--- src/rtl/uart_core_if.sv ---
// rtl/uart_core_if.sv - serial pins and byte handshake bundle for uart_core
interface uart_core_if #(
  parameter int PAYLOAD_BITS = 8
);
  logic                    uart_rxd;
  logic                    uart_rx_en;
  logic                    uart_rx_break;
  logic                    uart_rx_valid;
  logic [PAYLOAD_BITS-1:0] uart_rx_data;
  logic                    uart_txd;
  logic                    uart_tx_en;
  logic                    uart_tx_busy;
  logic [PAYLOAD_BITS-1:0] uart_tx_data;

  modport slave (
    input  uart_rxd, uart_rx_en, uart_tx_en, uart_tx_data,
    output uart_rx_break, uart_rx_valid, uart_rx_data, uart_txd, uart_tx_busy
  );

  modport master (
    output uart_rxd, uart_rx_en, uart_tx_en, uart_tx_data,
    input  uart_rx_break, uart_rx_valid, uart_rx_data, uart_txd, uart_tx_busy
  );
endinterface

--- src/rtl/uart_core.sv ---
// rtl/uart_core.sv - full-duplex 8N1 UART, bit timing from CLK_HZ/BIT_RATE
// Optional break detection enabled by defining UART_RX_BREAK_EN.
module uart_core #(
  parameter int BIT_RATE     = 9600,
  parameter int PAYLOAD_BITS = 8,
  parameter int CLK_HZ       = 12_000_000
) (
  input  logic        clk,
  input  logic        resetn,
  uart_core_if.slave  u
);
  localparam int CPB   = CLK_HZ / BIT_RATE;
  localparam int HALF  = CPB / 2;
  localparam int CNT_W = $clog2(CPB);
  localparam int BIT_W = $clog2(PAYLOAD_BITS);

  typedef enum logic [1:0] {S_IDLE, S_START, S_DATA, S_STOP} state_t;

  // ---------------- transmitter ----------------
  state_t                  tx_state, tx_next;
  logic [CNT_W-1:0]        tx_cnt;
  logic [BIT_W-1:0]        tx_bit;
  logic [PAYLOAD_BITS-1:0] tx_shreg;
  logic                    tx_bit_end;

  assign tx_bit_end = (tx_cnt == CNT_W'(CPB-1));

  always_ff @(posedge clk or negedge resetn) begin
    if (!resetn) tx_state <= S_IDLE;
    else         tx_state <= tx_next;
  end

  always_comb begin
    tx_next = tx_state;
    case (tx_state)
      S_IDLE:  if (u.uart_tx_en) tx_next = S_START;
      S_START: if (tx_bit_end) tx_next = S_DATA;
      S_DATA:  if (tx_bit_end && tx_bit == BIT_W'(PAYLOAD_BITS-1)) tx_next = S_STOP;
      S_STOP:  if (tx_bit_end) tx_next = S_IDLE;
      default: tx_next = S_IDLE;
    endcase
  end

  always_ff @(posedge clk or negedge resetn) begin
    if (!resetn) begin
      tx_cnt   <= '0;
      tx_bit   <= '0;
      tx_shreg <= '0;
    end else begin
      if (tx_state == S_IDLE || tx_bit_end) tx_cnt <= '0;
      else                                  tx_cnt <= tx_cnt + CNT_W'(1);
      if (tx_state == S_IDLE) begin
        tx_bit <= '0;
        if (u.uart_tx_en) tx_shreg <= u.uart_tx_data;
      end else if (tx_state == S_DATA && tx_bit_end) begin
        tx_bit   <= tx_bit + BIT_W'(1);
        tx_shreg <= tx_shreg >> 1;
      end
    end
  end

  // Line decoded straight from state so reset returns it high without a clock edge.
  assign u.uart_txd     = (tx_state == S_START) ? 1'b0 :
                          (tx_state == S_DATA)  ? tx_shreg[0] : 1'b1;
  assign u.uart_tx_busy = (tx_state != S_IDLE);

  // ---------------- receiver ----------------
  logic                    rxd_s1, rxd_s2, rxd_s3;
  logic                    rx_fall, rx_sample, rx_armed;
  state_t                  rx_state, rx_next;
  logic [CNT_W-1:0]        rx_cnt;
  logic [BIT_W-1:0]        rx_bit;
  logic [PAYLOAD_BITS-1:0] rx_shreg, rx_data_q;
  logic                    rx_valid_q;

  always_ff @(posedge clk or negedge resetn) begin
    if (!resetn) {rxd_s1, rxd_s2, rxd_s3} <= 3'b111;
    else         {rxd_s1, rxd_s2, rxd_s3} <= {u.uart_rxd, rxd_s1, rxd_s2};
  end

  assign rx_fall   = rxd_s3 & ~rxd_s2;
  // Start bit is checked at its midpoint; every later sample is one bit time on.
  assign rx_sample = (rx_state == S_START) ? (rx_cnt == CNT_W'(HALF-1))
                                           : (rx_cnt == CNT_W'(CPB-1));

  always_ff @(posedge clk or negedge resetn) begin
    if (!resetn) rx_state <= S_IDLE;
    else         rx_state <= rx_next;
  end

  always_comb begin
    rx_next = rx_state;
    if (!u.uart_rx_en) begin
      rx_next = S_IDLE;
    end else begin
      case (rx_state)
        S_IDLE:  if (rx_fall && rx_armed) rx_next = S_START;
        S_START: if (rx_sample) rx_next = rxd_s2 ? S_IDLE : S_DATA;
        S_DATA:  if (rx_sample && rx_bit == BIT_W'(PAYLOAD_BITS-1)) rx_next = S_STOP;
        S_STOP:  if (rx_sample) rx_next = S_IDLE;
        default: rx_next = S_IDLE;
      endcase
    end
  end

  always_ff @(posedge clk or negedge resetn) begin
    if (!resetn) begin
      rx_cnt     <= '0;
      rx_bit     <= '0;
      rx_shreg   <= '0;
      rx_data_q  <= '0;
      rx_valid_q <= 1'b0;
    end else begin
      rx_valid_q <= 1'b0;
      if (rx_state == S_IDLE || rx_sample) rx_cnt <= '0;
      else                                 rx_cnt <= rx_cnt + CNT_W'(1);
      if (rx_state != S_DATA) begin
        rx_bit <= '0;
      end else if (rx_sample) begin
        rx_bit   <= rx_bit + BIT_W'(1);
        rx_shreg <= {rxd_s2, rx_shreg[PAYLOAD_BITS-1:1]};
      end
      if (rx_state == S_STOP && rx_sample && u.uart_rx_en && rxd_s2) begin
        rx_data_q  <= rx_shreg;
        rx_valid_q <= 1'b1;
      end
    end
  end

  assign u.uart_rx_valid = rx_valid_q;
  assign u.uart_rx_data  = rx_data_q;

`ifdef UART_RX_BREAK_EN
  logic             rx_zero, rx_break_q;
  logic [CNT_W-1:0] rx_hi_cnt;

  // After a break the line must sit high for a full bit before a new start is trusted.
  always_ff @(posedge clk or negedge resetn) begin
    if (!resetn) begin
      rx_zero    <= 1'b0;
      rx_armed   <= 1'b1;
      rx_hi_cnt  <= '0;
      rx_break_q <= 1'b0;
    end else begin
      rx_break_q <= 1'b0;
      if (rx_state == S_START)                          rx_zero <= 1'b1;
      else if (rx_state == S_DATA && rx_sample && rxd_s2) rx_zero <= 1'b0;
      if (rx_state == S_STOP && rx_sample && u.uart_rx_en && !rxd_s2 && rx_zero) begin
        rx_break_q <= 1'b1;
        rx_armed   <= 1'b0;
        rx_hi_cnt  <= '0;
      end else if (!rx_armed) begin
        if (!rxd_s2)                              rx_hi_cnt <= '0;
        else if (rx_hi_cnt == CNT_W'(CPB-1))      rx_armed  <= 1'b1;
        else                                      rx_hi_cnt <= rx_hi_cnt + CNT_W'(1);
      end
    end
  end

  assign u.uart_rx_break = rx_break_q;
`else
  assign rx_armed        = 1'b1;
  assign u.uart_rx_break = 1'b0;
`endif
endmodule

--- src/flat_wrapper.sv ---
// flat-port wrapper written by rule: the top's interface ports become plain ports
module uart_core_flat 
#(
  parameter int BIT_RATE     = 9600,
  parameter int PAYLOAD_BITS = 8,
  parameter int CLK_HZ       = 12_000_000
)
  (clk, resetn, u_uart_rxd, u_uart_rx_en, u_uart_tx_en, u_uart_tx_data, u_uart_rx_break, u_uart_rx_valid, u_uart_rx_data, u_uart_txd, u_uart_tx_busy);
  uart_core_if #(.PAYLOAD_BITS(PAYLOAD_BITS)) u_i ();
  input  logic clk;
  input  logic resetn;
  input wire logic [$bits(u_i.uart_rxd)-1:0] u_uart_rxd;
  input wire logic [$bits(u_i.uart_rx_en)-1:0] u_uart_rx_en;
  input wire logic [$bits(u_i.uart_tx_en)-1:0] u_uart_tx_en;
  input wire logic [$bits(u_i.uart_tx_data)-1:0] u_uart_tx_data;
  output wire logic [$bits(u_i.uart_rx_break)-1:0] u_uart_rx_break;
  output wire logic [$bits(u_i.uart_rx_valid)-1:0] u_uart_rx_valid;
  output wire logic [$bits(u_i.uart_rx_data)-1:0] u_uart_rx_data;
  output wire logic [$bits(u_i.uart_txd)-1:0] u_uart_txd;
  output wire logic [$bits(u_i.uart_tx_busy)-1:0] u_uart_tx_busy;
  assign u_i.uart_rxd = u_uart_rxd;
  assign u_i.uart_rx_en = u_uart_rx_en;
  assign u_i.uart_tx_en = u_uart_tx_en;
  assign u_i.uart_tx_data = u_uart_tx_data;
  assign u_uart_rx_break = u_i.uart_rx_break;
  assign u_uart_rx_valid = u_i.uart_rx_valid;
  assign u_uart_rx_data = u_i.uart_rx_data;
  assign u_uart_txd = u_i.uart_txd;
  assign u_uart_tx_busy = u_i.uart_tx_busy;
  uart_core #(.BIT_RATE(BIT_RATE), .PAYLOAD_BITS(PAYLOAD_BITS), .CLK_HZ(CLK_HZ)) u_core (.clk(clk), .resetn(resetn), .u(u_i));
endmodule
--- config.mk ---
export PLATFORM = asap7
export DESIGN_NAME = uart_core_flat
export DESIGN_NICKNAME = d
export VERILOG_FILES = /design/src/rtl/uart_core_if.sv /design/src/rtl/uart_core.sv /design/src/flat_wrapper.sv
export SDC_FILE = /design/constraint.sdc
export NUM_CORES = 1
export LEC_CHECK = 0
export ABC_AREA = 1
export BUFFER_PORTS_ARGS = -buffer_cell BUFx4_ASAP7_75t_R
export CORE_MARGIN = 1.5
export CORE_UTILIZATION = 55
export CORNER = TC
export DETAILED_ROUTE_END_ITERATION = 8
export PLACE_DENSITY = 0.78
export SLEW_MARGIN = 10
export SYNTH_ARGS = -nofsm -noshare
export SYNTH_HDL_FRONTEND = slang
export SYNTH_SLANG_ARGS = --single-unit
--- constraint.sdc ---
# times in ps, capacitances in fF
create_clock -name clk -period 235 [get_ports clk]
set_input_delay 11.75 -clock clk [delete_from_list [all_inputs] [get_ports clk]]
set_output_delay 11.75 -clock clk [all_outputs]
set_load 2 [all_outputs]
## Word level (Yosys, flattened, before mapping)

Index checks and enable logic that the tools add are counted.

- $add $sub $neg: 4
- Bitwise logic cells: 3
- Equality and inequality tests: 20
- Reductions and logical operators: 17
- Muxes and demuxes: 25

Operators by type and width:

| kind | number |
|---|---|
| 8-bit 2-to-1 mux | 3 |
| 11-bit by 1-bit adder with 11-bit output (second input constant) | 2 |
| 11-bit == test (second input constant) | 2 |
| 11-bit 2-to-1 mux | 2 |
| 2-bit 2-to-1 mux | 10 |
| 2-bit one-hot mux with 4 select lines | 2 |
| 3-bit 2-to-1 mux | 4 |
| 3-bit by 2-bit != test with 1-bit output (second input constant) | 4 |
| 11-bit by 10-bit == test with 1-bit output (second input constant) | 1 |
| 2-bit == test (second input constant) | 4 |
| 4-bit AND reduction | 2 |
| 3-bit by 1-bit adder with 3-bit output (second input constant) | 2 |
| 3-bit == test (second input constant) | 2 |
| 1-bit logical AND | 6 |
| 2-bit by 1-bit != test with 1-bit output (second input constant) | 3 |
| 2-bit nonzero test | 3 |
| 2-bit by 1-bit == test with 1-bit output (second input constant) | 2 |
| 2-bit zero test | 2 |
| 1-bit 2-to-1 mux | 4 |
| 2-bit != test (second input constant) | 2 |
| 2-bit AND reduction | 2 |
| 1-bit logical OR | 2 |
| 1-bit NOT | 2 |
| 1-bit AND | 1 |

- Flip-flop bits (word level): 60
- Bits of input ports: 13

## Logic depth before layout (Yosys ltp)

Gate-level depths: netlist of run 1.

- Depth in word-level cells: 6
- Gate-level depth with buffers: 8

## Least setup slack after synthesis of run 1

OpenSTA, ideal clock, no wires.

- Kind: register to register
- From: register u_core.rx_state[0]
- To: register u_core.rx_shreg[6]
- Stages on the path, launching flop included: 9
- Path buffers: 1
- Clock period less this slack: 269.5 ps
- Path slack: -34.5 ps
- Data required time: 206.4 ps
- Arrival: 240.9 ps
- Path through: DFFASRHQNx1 INVx4 NAND2x2 NAND3x2 AOI21x1 NAND3x2 BUFx12f NAND2x2 OAI21x1

- Cells in the longest elaborated chain, start to end: 3

RTL lines:

| item | line | source |
|---|---|---|
| from (decl) | uart_core.sv:70 | `state_t rx_state, rx_next;` |
| from (signal assigned) | uart_core.sv:88 | `else rx_state <= rx_next;` |
| 2-bit by 1-bit == test with 1-bit output / 2-bit != test (equally long branches) | uart_core.sv:83, uart_core.sv:117 |  |
| 1-bit 2-to-1 mux / 1-bit NOT (equally long branches) | n/a |  |
| 2-bit AND reduction (no source line) * | n/a |  |
| to (signal assigned) | uart_core.sv:121 | `rx_shreg <= {rxd_s2, rx_shreg[PAYLOAD_BITS-1:1]};` |
| to (decl) | uart_core.sv:73 | `logic [PAYLOAD_BITS-1:0] rx_shreg, rx_data_q;` |

Every way passes the cells marked *; elsewhere a longest branch is shown, timed or not.
A chain may end at the register's enable or synchronous reset.

## Worst setup path after layout of run 1

- From: register u_core.rx_state[1]
- To: register u_core.rx_data_q[5] (netlist: u_core.u.uart_rx_data[5])

- Cells in the longest elaborated chain, start to end: 5

RTL lines:

| item | line | source |
|---|---|---|
| 2-bit by 1-bit == test with 1-bit output | uart_core.sv:83 | `assign rx_sample = (rx_state == S_START) ? (rx_cnt == CNT_W'(HALF-1))` |
| 1-bit 2-to-1 mux | uart_core.sv:83 |  |
| 1-bit logical AND * (3 in series) | uart_core.sv:123 | `if (rx_state == S_STOP && rx_sample && u.uart_rx_en && rxd_s2) begin` |
| to (signal assigned) | uart_core.sv:124 | `rx_data_q <= rx_shreg;` |
| to (decl) | uart_core.sv:73 |  |

Marks and branches as above.

==> results.txt, run 1 <==
The flow ran to the end, but the final reports show violations. The checks that failed: setup timing. The number of max-cap violations is 0. The register area share after synthesis came out at 45.69%. Clock skew on the completed layout was measured at 5.538 ps. The number of buffers added on ports is 23. The routed length on M3 came out at 540 um. In this run the worst path has a maximum fanout of 7. The kind of end point of the critical path is a register.

The top cell types in the final layout, fill and taps aside, are BUFx3 (78), DFFASRHQNx1 (60), TIEHIx1 (60). The initial standard-cell utilization of the core came out at 57.38%. Before antenna repair, the detailed router went through 3 iterations. The flop-to-flop setup slack is -22 ps. The maximum VDD drop is 6.287 mV. The core box area is 86.75 sq um. The first global-routing pass estimated 1.622 mm of wire. The critical path buffer and inverter count came out at 2. The average footprint of a synthesized cell came out at 0.1468 sq um. Row generation in the floorplan step produced 34 rows. The worst-margin pin slew is 198.9 ps.

The residual DRC count came out at 0. TritonCTS built the clock tree. The mean number of vias per cell is 5.830. The total wire length is 981 um.

The detailed-route via count is 3,574. The data arrival at the endpoint of the critical path is 299 ps. The count of final max-slew check failures came out at 0.

Setup violations remaining at the end of the flow were counted as 52. The sink count of the clock tree is 60. The leading cell type in the layout, fill and taps excluded is BUFx3. The number of storage elements in the synthesis netlist is 60.

The clock tree buffer depth came out at 2. The routed design uses 87 um of M4 wire. Signal routing reaches up to M5. The worst min-delay path category is in -> reg.

The upper clock frequency limit is 3891 MHz. The endpoint required time on the critical path came out at 277 ps. The clock slew seen by the registers of the worst setup and hold paths is 30 ps. The number of placed I/O pins is 25. The worst slew margin relative to its limit came out at 37.86%. Ranked by total cell area, the synthesized netlist is headed by DFFASRHQNx1 (46%), NAND2x1 (7.6%), OAI21x1 (7.5%).

Among cell families on the critical path, the largest total delay comes from flip-flops. In this run the vertical extent of the chip is 12.51 um. The static power due to leakage is 69.90 nW. The wire length per cell came out at 1.600 um. The die area came out at 156.6 sq um. The area of the mapped netlist is 49.78 sq um. The via count of the first global-routing pass came out at 3,426. The floorplan step set the die width to 12.51 um. The slowest stage of the critical path belongs to the cell DFFASRHQNx1. The worst setup path is launched from a register. The overall power after layout came out at 770.6 uW.

The count of yosys warnings during synthesis came out at 1. The placed wire-length estimate after detailed placement is 640.8 um. Counting distinct cell types in the post-synthesis netlist gives 32. The global placement routability congestion is 0.5485. After synthesis, the largest area contributor takes up 45.69% of total cell area. The total power per unit cell area is 10,830 nW/um^2. In this run the clock root is driven by a BUFx2. The detailed router put a total of 330 um of wire on M2.

The clock latency of the later-clocked register in the worst-skew pair came out at 63 ps. Walking the worst path, the cells encountered are NAND2x2 -> NAND3x2 -> AOI21x1 -> BUFx6f -> NAND3x2 -> BUFx3 -> OAI21x1. The number of clock buffers inserted by TritonCTS came out at 9. The H-tree was split into 3 levels. The post-detailed-route count of antenna-violating nets came out at 0. Synthesis produced a netlist whose cell count is 339.

The final setup slack of the worst path is -21.98 ps. The number of nets in the finished design is 554. The minimum clock period came out at 257.0 ps. The largest area contributor in the synthesized netlist is DFFASRHQNx1. The global-route usage over all layers is 8.079%. The post-synthesis to final-layout area growth came out at 42.88%.

The total inserted antenna cells is 0. After layout, the worst path uses 109.4% of the clock period. The number of DRC markers in iteration 0 came out at 96. Setup repair after global routing could not meet its margin everywhere. Among the stages of the critical path, the cell type that occurs most often is NAND3x2.

The final count of hold timing violations is 0. The largest net degree at the start of global routing is 42. The critical path is of the reg -> reg type. The largest single stage delay on the critical path is 81 ps. The total grt overflow came out at 0. The share of final-layout standard cells stronger than drive strength 1 came out at 44.77%. The total negative setup slack is -498.4 ps.
[flip-flops by register name, indices dropped and copies added (netlist names)]
| signal | count |
|---|---|
| u_core.rx_bit | 3 |
| u_core.rx_cnt | 11 |
| u_core.rx_shreg | 8 |
| u_core.rx_state | 2 |
| u_core.rxd_s1 | 1 |
| u_core.rxd_s2 | 1 |
| u_core.rxd_s3 | 1 |
| u_core.tx_bit | 3 |
| u_core.tx_cnt | 11 |
| u_core.tx_shreg | 8 |
| u_core.tx_state | 2 |
| u_core.u.uart_rx_data | 8 |
| u_core.u.uart_rx_valid | 1 |
[worst min-delay path, delay by kind of cell]
kind     cells  cell delay, ps
buf+inv      4              74
[routing by layer]
layer / up-vias / GRT usage, %
M7: - / 0
M4: 23 / 2.022
M5: 0 / 2.080
M3: 185 / 17.60
M1: 1396 / -
M2: 1970 / 17.45
M6: 0 / 0
[final cells by class]
cell class / instances / area [sq um]
Clock buffer: 15 / 1.560
Fill cell: 345 / 15.63
Inverter: 51 / 2.508
Multi-Input combinational cell: 219 / 26.23
Sequential cell: 60 / 22.74
Tap cell: 68 / 1.983
Tie cell: 61 / 2.668
Timing Repair Buffer: 139 / 13.43
[Yosys cell counts]
master and n:
AND2x4 1, OR3x1 1, OAI21x1 32, AO21x1 16, TIEHIx1 1, BUFx12f 2
NAND2x2 7, NOR2x2 2, OAI22x1 1, INVx4 1, AND4x2 1, AOI22x1 1
NAND3x1 10, INVx1 44, OA21x2 7, AND4x1 2, AND2x2 11, OR4x1 1
XOR2x2 5, XNOR2x2 6, INVx2 6, NAND2x1 43, DFFASRHQNx1 60, AOI21x1 9
NAND3x2 3, OR2x2 2, BUFx2 3, NOR3x1 4, AND3x1 11, TIELOx1 1
BUFx3 3, NOR2x1 42
[per-stage QoR]
step                utilization, %  setup slack [ps]  cell area (sq um)  hold slack, ps  std cells
CTS                          79.66            -18.29              69.11          0.1081        607
finish                       81.98            -21.98              71.12           5.406        613
global route                 81.98            -30.84              71.12           1.893        613
global placement             71.97            -25.03              62.43           24.26        554
detailed placement           71.97            -28.48              62.43           24.36        554
floorplan                        -            -34.13              52.55          -14.92        398
[cell families (layout without fill, tap and decap cells)]
logic type                count (synthesis)  in the layout  share of synthesized area, %
AOI/OAI and AO/OA                        66             66                         14.44
xor gates and xnor gates                 11             11                         3.544
buffers and inverters                    59            205                         6.766
DFF                                      60             60                         45.69
other                                     2             61                        0.1757
and+or+nand+nor                         141            142                         29.38
[power breakdown]
| part | leakage (nW) | internal (mW) | switching, mW |
|---|---|---|---|
| logic | 58.5 | 0.143 | 0.175 |
| clock network | 1.84 | 0.110 | 0.106 |
| registers | 9.52 | 0.220 | 0.0164 |
| total | 69.9 | 0.473 | 0.298 |
[path summary, 6_finish.rpt]
kind | from | endpoint | cells after the start
max | u_core.rx_state[1]$_DFFE_PN0P_ | u_core.u.uart_rx_data[5]$_DFFE_PN0P_ | 7
max in group asynchronous | resetn | u_core.rxd_s3$_DFF_PN1_ | 5
min in group asynchronous | resetn | u_core.rx_shreg[1]$_DFFE_PN0P_ | 5
min | u_uart_rxd | u_core.rxd_s1$_DFF_PN1_ | 4
max reg2reg | u_core.rx_state[1]$_DFFE_PN0P_ | u_core.u.uart_rx_data[5]$_DFFE_PN0P_ | 7
min reg2reg | u_core.rxd_s1$_DFF_PN1_ | u_core.rxd_s2$_DFF_PN1_ | 1
[repair_timing]
item	4_1_cts	5_1_grt
pin swaps	34	21
setup buffers	19	4
hold buffers	16	2
cloned	3	0
endpoints found under the hold margin	51	3
gates resized for setup	40	21
setup endpoints to repair	47	57
(Power assumes the default switching activity.)
==> run 2, diff against run 1 <==
--- a/config.mk
+++ b/config.mk
@@ -6,7 +6,7 @@
 export NUM_CORES = 1
 export LEC_CHECK = 0
 export ABC_AREA = 1
-export BUFFER_PORTS_ARGS = -buffer_cell BUFx4_ASAP7_75t_R
+export BUFFER_PORTS_ARGS = -buffer_cell BUFx2_ASAP7_75t_R
 export CORE_MARGIN = 1.5
 export CORE_UTILIZATION = 55
 export CORNER = TC
==> results.txt, run 2 (synthesis gave the netlist of run 1 again) <==
The share of the core filled with cells in the final layout came out at 82.66% (+0.67 points). The maximum clock skew at final layout came out at 5.704 ps (+0.1658 ps). The upper clock frequency limit is 3903 MHz (+0.28%).

The total iterations of the first detailed-routing run is 3 (unchanged). The fraction of the cycle the final worst path needs came out at 109.0% (-0.31 points). The final count of negative-setup-slack endpoints came out at 54 (+3.8%). The die area is 156.6 sq um (unchanged).

The root buffer cell chosen for the clock tree is BUFx2. The largest net degree at the start of global routing is 21 (-50%). The net switching power of the design came out at 310.2 uW (+4.2%).

The global placement routability congestion came out at 0.5416 (-1.3%). The highest fanout seen on the critical path was 7 (unchanged). Setup repair after global routing could not meet its margin everywhere. The number of nets in the finished design came out at 572 (+3.2%).

The relative contribution of the clock network to total power is 25.8% (-2.3 points). The sink count of the clock tree came out at 60 (unchanged). The worst slew margin relative to its limit is 70.70% (+33 points). The global-route usage over all layers is 7.703% (-0.38 points). The row count came out at 34 (unchanged). The library cell contributing the largest single delay on the critical path is DFFASRHQNx1. The data arrival at the endpoint of the critical path came out at 298 ps (about the same).

The worst register-to-register path ends at u_core.tx_cnt[4]$_DFF_PN0_. STA classifies the critical path startpoint as a register. The clock slew seen by the registers of the worst setup and hold paths is 34 ps (+4 ps). The number of max-cap violations is 0 (unchanged). The clock tree buffer depth came to 2 (unchanged). The path class of the tightest hold or removal check is in -> async. TritonCTS built the clock tree. The die width is 12.51 um (unchanged).

The critical path goes through BUFx3 -> AND2x4 -> BUFx6f -> AOI21x1 -> BUFx3 -> AND3x1. The via count of the first global-routing pass came out at 3,463 (+1.1%). The final count of hold timing violations came to 0 (unchanged). The total wire length is 1.027 mm (+4.7%). The minimum clock period came out at 256.2 ps (-0.7306 ps). The count of H-tree levels built during CTS is 3 (unchanged). The flow ran to the end, but the final reports show violations. The area growth from synthesis to layout is 44.05%. The total inserted antenna cells came to 0 (unchanged). The floorplan die height is 12.51 um (unchanged). Leaving out fill and tap cells, the most frequent cells in the layout are BUFx3 (86), DFFASRHQNx1 (60), TIEHIx1 (60). The endpoint required time on the critical path came to 276 ps (about the same).

The share of total power consumed by net switching came out at 40.05% (+1.4 points). The area of placed instances is 62.14 sq um (-0.47%). The final standard cell area without fillers came out at 71.70 sq um (+0.82%). The internal power consumption came out at 464.4 uW (-1.8%). The sequential share of power is 30.4% (-0.2 points). The residual DRC count is 0 (unchanged). The final reports fail on setup timing. The count of final max-slew check failures was 0 (unchanged). The placed wire-length estimate after detailed placement came out at 623.4 um (-2.7%). The number of DRC markers in iteration 0 is 35 (-64%).

The static power due to leakage came to 70.98 nW (+1.5%). The global-route wire length before repair is 1.569 mm (-3.3%). The final setup slack of the worst path is -21.25 ps (+0.7306 ps). The total grt overflow is 0 (unchanged). The depth of the worst register-to-register path came out at 6 (-1). The critical path in this run is classified as reg -> reg. The cell that appears most often on the critical path is BUFx3. The critical path launch point is u_core.tx_state[1]$_DFFE_PN0P_. The number of placed I/O pins is 25 (unchanged). The total power per unit cell area came out at 10,800 nW/um^2 (-0.28%). In the final layout, the registers with the most flip-flops are u_core.rx_cnt: 11 flops, u_core.tx_cnt: 11 flops. The worst-margin pin slew came out at 93.77 ps (-105.1 ps).

The core box area is 86.75 sq um (unchanged). The share of final-layout standard cells stronger than drive strength 1 came to 46.63% (+1.9 points). The flop-to-flop setup slack is -21 ps (about the same). The number of clock buffers inserted by TritonCTS came to 9 (unchanged). Following the worst setup path forward leads to its endpoint at u_core.tx_cnt[4]$_DFF_PN0_. The wire length per cell is 1.625 um (+1.5%). The post-detailed-route count of antenna-violating nets came to 0 (unchanged).

The clock latency of the later-clocked register in the worst-skew pair is 61 ps (about the same). The combinational fraction of design power came out at 43.8% (+2.5 points). The maximum VDD drop is 5.514 mV (-12%). The initial standard-cell utilization of the core is 57.38% (unchanged). The detailed-route via count was 3,727 (+4.3%). The library cell used most frequently in the layout, excluding fill and tap cells, is BUFx3. The mean number of vias per cell came out at 5.897 (+1.1%).

The largest incremental delay on the critical path is 82 ps (about the same). The number of buffers added on ports was 23 (unchanged). The launch instance of the worst register-to-register path is u_core.tx_state[1]$_DFFE_PN0P_. The kind of end point of the critical path is a register.
## run 2: timing repair
item                       CTS  global route
hold buffers                20             6
hold endpoints to repair    31             6
setup buffers               18            16
pin swaps                   35            32
setup endpoints to repair   45            57
gates resized for setup     36            22
cloned                       1             2
## run 2: worst max-delay path, delay by kind of cell (launching register included)
| family | cells | cell delay, ps |
|---|---|---|
| AND/OR/NAND/NOR | 2 | 50 |
| flip-flops | 1 | 82 |
| buffers and inverters | 3 | 79 |
| AO/OA/AOI/OAI | 1 | 25 |
## run 2: metal layers
metal / global-route usage (%) / wire length, um / share of wire [%] / vias up
M1: - / - / - / 1441
M7: 0 / 0 / 0 / -
M6: 0 / 0 / 0 / 0
M4: 2.359 / 85 / 8.3 / 26
M5: 1.760 / 23 / 2.2 / 0
M2: 16.85 / 336 / 33 / 2086
M3: 16.46 / 581 / 57 / 174
## run 2: stage by stage
| step | TNS [ps] | power (mW) | hold slack, ps | setup WS [ps] | cells |
|---|---|---|---|---|---|
| 5_1_grt | -1062 | 0.8027 | 7.279 | -31.14 | 632 |
| 4_1_cts | -503.6 | 0.7368 | 5.798 | -20.65 | 610 |
| 3_3_place_gp | -404.1 | 0.4950 | 18.36 | -25.02 | 555 |
| 2_1_floorplan | -806.7 | 0.4188 | -14.92 | -34.13 | 398 |
| 6_report | -685.2 | 0.7747 | 12.16 | -21.25 | 632 |
| 3_5_place_dp | -505.0 | 0.4993 | 18.41 | -29.06 | 555 |
## run 2: power by group through the flow
stage	Clock [mW]	Sequential, mW	Combinational (mW)
2_1_floorplan	0	0.246	0.173
3_3_place_gp	0	0.242	0.253
3_5_place_dp	0	0.243	0.256
4_1_cts	0.200	0.236	0.301
5_1_grt	0.211	0.237	0.354
6_report	0.200	0.236	0.339
## run 2: how the worst min path moves through the flow
stage / end / slack [ps] / depth (start not counted)
floorplan: u_core.rxd_s1$_DFF_PN1_ / -15 / 0
global placement: u_core.rxd_s1$_DFF_PN1_ / 18 / 1
detailed placement: u_core.rxd_s1$_DFF_PN1_ / 18 / 1
CTS: u_core.tx_shreg[3]$_DFFE_PN0P_ / 6 / 5
global route: u_core.tx_shreg[6]$_DFFE_PN0P_ / 7 / 5
finish: u_core.tx_shreg[4]$_DFFE_PN0P_ / 12 / 5
## run 2: cell type report
| class | instances | area [sq um] |
|---|---|---|
| clock buffers | 13 | 1.210 |
| clock inverters | 3 | 0.2187 |
| repair buffers | 157 | 14.65 |
| tie cells | 61 | 2.668 |
| inverters | 51 | 2.522 |
| fillers | 335 | 15.05 |
| multi-input cells | 219 | 25.70 |
| well taps | 68 | 1.983 |
| flip-flops and latches | 60 | 22.74 |
==> run 3, diff against run 2 <==
--- a/config.mk
+++ b/config.mk
@@ -10,9 +10,9 @@
 export CORE_MARGIN = 1.5
 export CORE_UTILIZATION = 55
 export CORNER = TC
+export CTS_BUF_LIST = BUFx8_ASAP7_75t_R BUFx16f_ASAP7_75t_R
 export DETAILED_ROUTE_END_ITERATION = 8
 export PLACE_DENSITY = 0.78
-export SLEW_MARGIN = 10
 export SYNTH_ARGS = -nofsm -noshare
 export SYNTH_HDL_FRONTEND = slang
 export SYNTH_SLANG_ARGS = --single-unit
==> results.txt, run 3 (synthesis gave the netlist of run 1 again) <==
The run finished, with violations left. The final reports fail on setup timing. The final count of hold timing violations is 0 (unchanged). The post-synthesis to final-layout area growth came out at 40.42%. The global placement routability congestion came out at 0.5416 (unchanged).

The clock latency of the later-clocked register in the worst-skew pair is 52 ps (-9 ps). The via count of the first global-routing pass is 3,407 (-1.6%). The sink count of the clock tree is 60 (unchanged). The placed wire-length estimate after detailed placement came out at 623.4 um (unchanged). The sequential share of power is 30.0% (-0.4 points). The global-route wire length before repair came out at 1.552 mm (-1.1%).

The worst setup path is captured at a register. In the final layout, the registers with the most flip-flops are u_core.rx_cnt: 11 flops, u_core.tx_cnt: 11 flops. The tightest min-delay check is of the in -> reg type. The relative contribution of the clock network to total power came out at 32.5% (+6.7 points). The post-route non-filler standard cell count came out at 613 (-3.0%). The upper clock frequency limit is 3921 MHz (+0.48%). The tree is rooted in a BUFx8. The global-route usage over all layers came to 7.696% (about the same). The die width is 12.51 um (unchanged). The worst setup path is of the reg -> reg kind. The maximum VDD drop came out at 5.645 mV (+2.4%).

The endpoint required time on the critical path came to 268 ps (-8 ps). The number of nets in the finished design came out at 553 (-3.3%). The total power per unit cell area came out at 11,360 nW/um^2 (+5.1%). The detailed-route via count is 3,578 (-4.0%). The share of the core filled with cells in the final layout came to 80.57% (-2.1 points). TritonCTS built the clock tree.

The largest net degree at the start of global routing is 18 (-14%). The number of instances in the placed design came out at 555 (unchanged). The maximum clock skew at final layout came out at 2.952 ps (-2.752 ps). The static power due to leakage is 69.31 nW (-2.4%). The post-detailed-route count of antenna-violating nets came out at 0 (unchanged). The total grt overflow is 0 (unchanged). The core box area is 86.75 sq um (unchanged).

The final setup slack of the worst path was -20.01 ps (+1.233 ps). The number of placed I/O pins came out at 25 (unchanged). The number of filler instances in the final layout was 361 (+7.8%).

The worst-margin pin slew came out at 76.59 ps (-17.18 ps). The clock slew seen by the registers of the worst setup and hold paths came out at 15 ps (-18 ps). The combinational fraction of design power is 37.5% (-6.3 points).

The total iterations of the first detailed-routing run came out at 3 (unchanged). The total negative setup slack came to -432.8 ps (+252.4 ps). The worst setup path is launched from a register. The leading cell type in the layout, fill and taps excluded is BUFx3.

The number of DRC markers in iteration 0 came out at 66 (+89%). The total wire length came out at 938 um (-8.7%). The library cells used most frequently in the layout, excluding fill and tap cells, are BUFx3 (86), DFFASRHQNx1 (60), TIEHIx1 (60).

The share of total power consumed by net switching came out at 37.47% (-2.6 points). The count of final max-slew check failures came out at 0 (unchanged). The minimum clock period is 255.0 ps (-1.233 ps). The share of final-layout standard cells stronger than drive strength 1 is 41.47% (-5.2 points). The highest fanout seen on the critical path came to 7 (unchanged).

The total inserted antenna cells is 0 (unchanged). The initial standard-cell utilization of the core is 57.38% (unchanged). The net switching power of the design was 297.4 uW (-4.1%). The worst slew margin relative to its limit came out at 76.07% (+5.4 points).

The number of buffers added on ports came to 23 (unchanged). The row count is 34 (unchanged). The residual DRC count is 0 (unchanged). The count of H-tree levels built during CTS came out at 3 (unchanged). The data arrival at the endpoint of the critical path is 288 ps (-10 ps). The final count of negative-setup-slack endpoints is 40 (-26%).

The number of max-cap violations is 0 (unchanged). The setup slack after placement was -29.06 ps (unchanged). The wire length per cell was 1.530 um (-5.8%).

The die area was 156.6 sq um (unchanged). The fraction of the cycle the final worst path needs is 108.5% (-0.52 points). The number of clock buffers inserted by TritonCTS is 9 (unchanged).

The worst hold slack across all endpoints is 2.665 ps (-9.495 ps). The clock tree buffer depth is 2 (unchanged). Setup repair after global routing could not meet its margin everywhere. The floorplan die height is 12.51 um (unchanged). The mean number of vias per cell came out at 5.837 (-1.0%). The internal power consumption is 496.2 uW (+6.9%).
-- run 3: per-layer routing --
metal  vias to the layer above  wire length [um]  track usage (%)
M1                        1402                 -                -
M2                        1992               324            16.66
M3                         160               516            16.32
M4                          24                79            2.048
M5                           0                17            2.427
M6                           0                 0                0
M7                           -                 0                0
-- run 3: area by class of cell --
| cell class | instances | area, sq um | share of cell area, % |
|---|---|---|---|
| Tie cell | 61 | 2.668 | 3.817 |
| Clock buffer | 9 | 1.575 | 2.253 |
| Sequential cell | 60 | 22.74 | 32.54 |
| Inverter | 51 | 2.449 | 3.504 |
| Clock inverter | 7 | 0.4228 | 0.6049 |
| Tap cell | 68 | 1.983 | 2.837 |
| Timing Repair Buffer | 138 | 13.15 | 18.82 |
| Multi-Input combinational cell | 219 | 24.90 | 35.63 |
-- run 3: timing repair --
item,in CTS,in global routing
endpoints found under the setup margin,43,56
setup buffers,23,11
endpoints found under the hold margin,22,0
pin swaps,31,21
hold buffers,9,0
gates cloned,1,0
resized for setup,24,12
-- run 3: path summary, 6_finish.rpt --
kind                                                 from                              endpoint  slack (ps)  cells after the start
max                        u_core.rx_state[0]$_DFFE_PN0P_  u_core.u.uart_rx_data[6]$_DFFE_PN0P_         -20                      9
min                                     u_uart_tx_data[4]        u_core.tx_shreg[4]$_DFFE_PN0P_           3                      4
max reg2reg                u_core.rx_state[0]$_DFFE_PN0P_  u_core.u.uart_rx_data[6]$_DFFE_PN0P_         -20                      9
min reg2reg                       u_core.rxd_s1$_DFF_PN1_               u_core.rxd_s2$_DFF_PN1_          45                      1
max in group asynchronous                          resetn            u_core.rx_cnt[4]$_DFF_PN0_         152                      5
min in group asynchronous                          resetn               u_core.rxd_s3$_DFF_PN1_          11                      4
-- run 3: critical path, stage by stage (launching register included) --
cell and delay (ps):
DFFASRHQNx1 72, INVx4 16, NAND2x2 14, NAND3x2 18, AOI21x1 22, NAND3x2 25
BUFx6f 26, BUFx12f 22, NAND2x2 9, OAI21x1 8
-- run 3: stage by stage --
step / total power, mW / cell area, sq um
floorplan: 0.4188 / 52.55
global placement: 0.4950 / 62.14
detailed placement: 0.4993 / 62.14
CTS: 0.7887 / 68.39
global route: 0.8237 / 69.90
finish: 0.7937 / 69.90
-- run 3: power groups by stage --
| stage | sequential, mW | clock [mW] | combinational (mW) |
|---|---|---|---|
| 2_1_floorplan | 0.246 | 0 | 0.173 |
| 3_3_place_gp | 0.242 | 0 | 0.253 |
| 3_5_place_dp | 0.243 | 0 | 0.256 |
| 4_1_cts | 0.239 | 0.258 | 0.292 |
| 5_1_grt | 0.240 | 0.271 | 0.313 |
| 6_report | 0.238 | 0.258 | 0.297 |
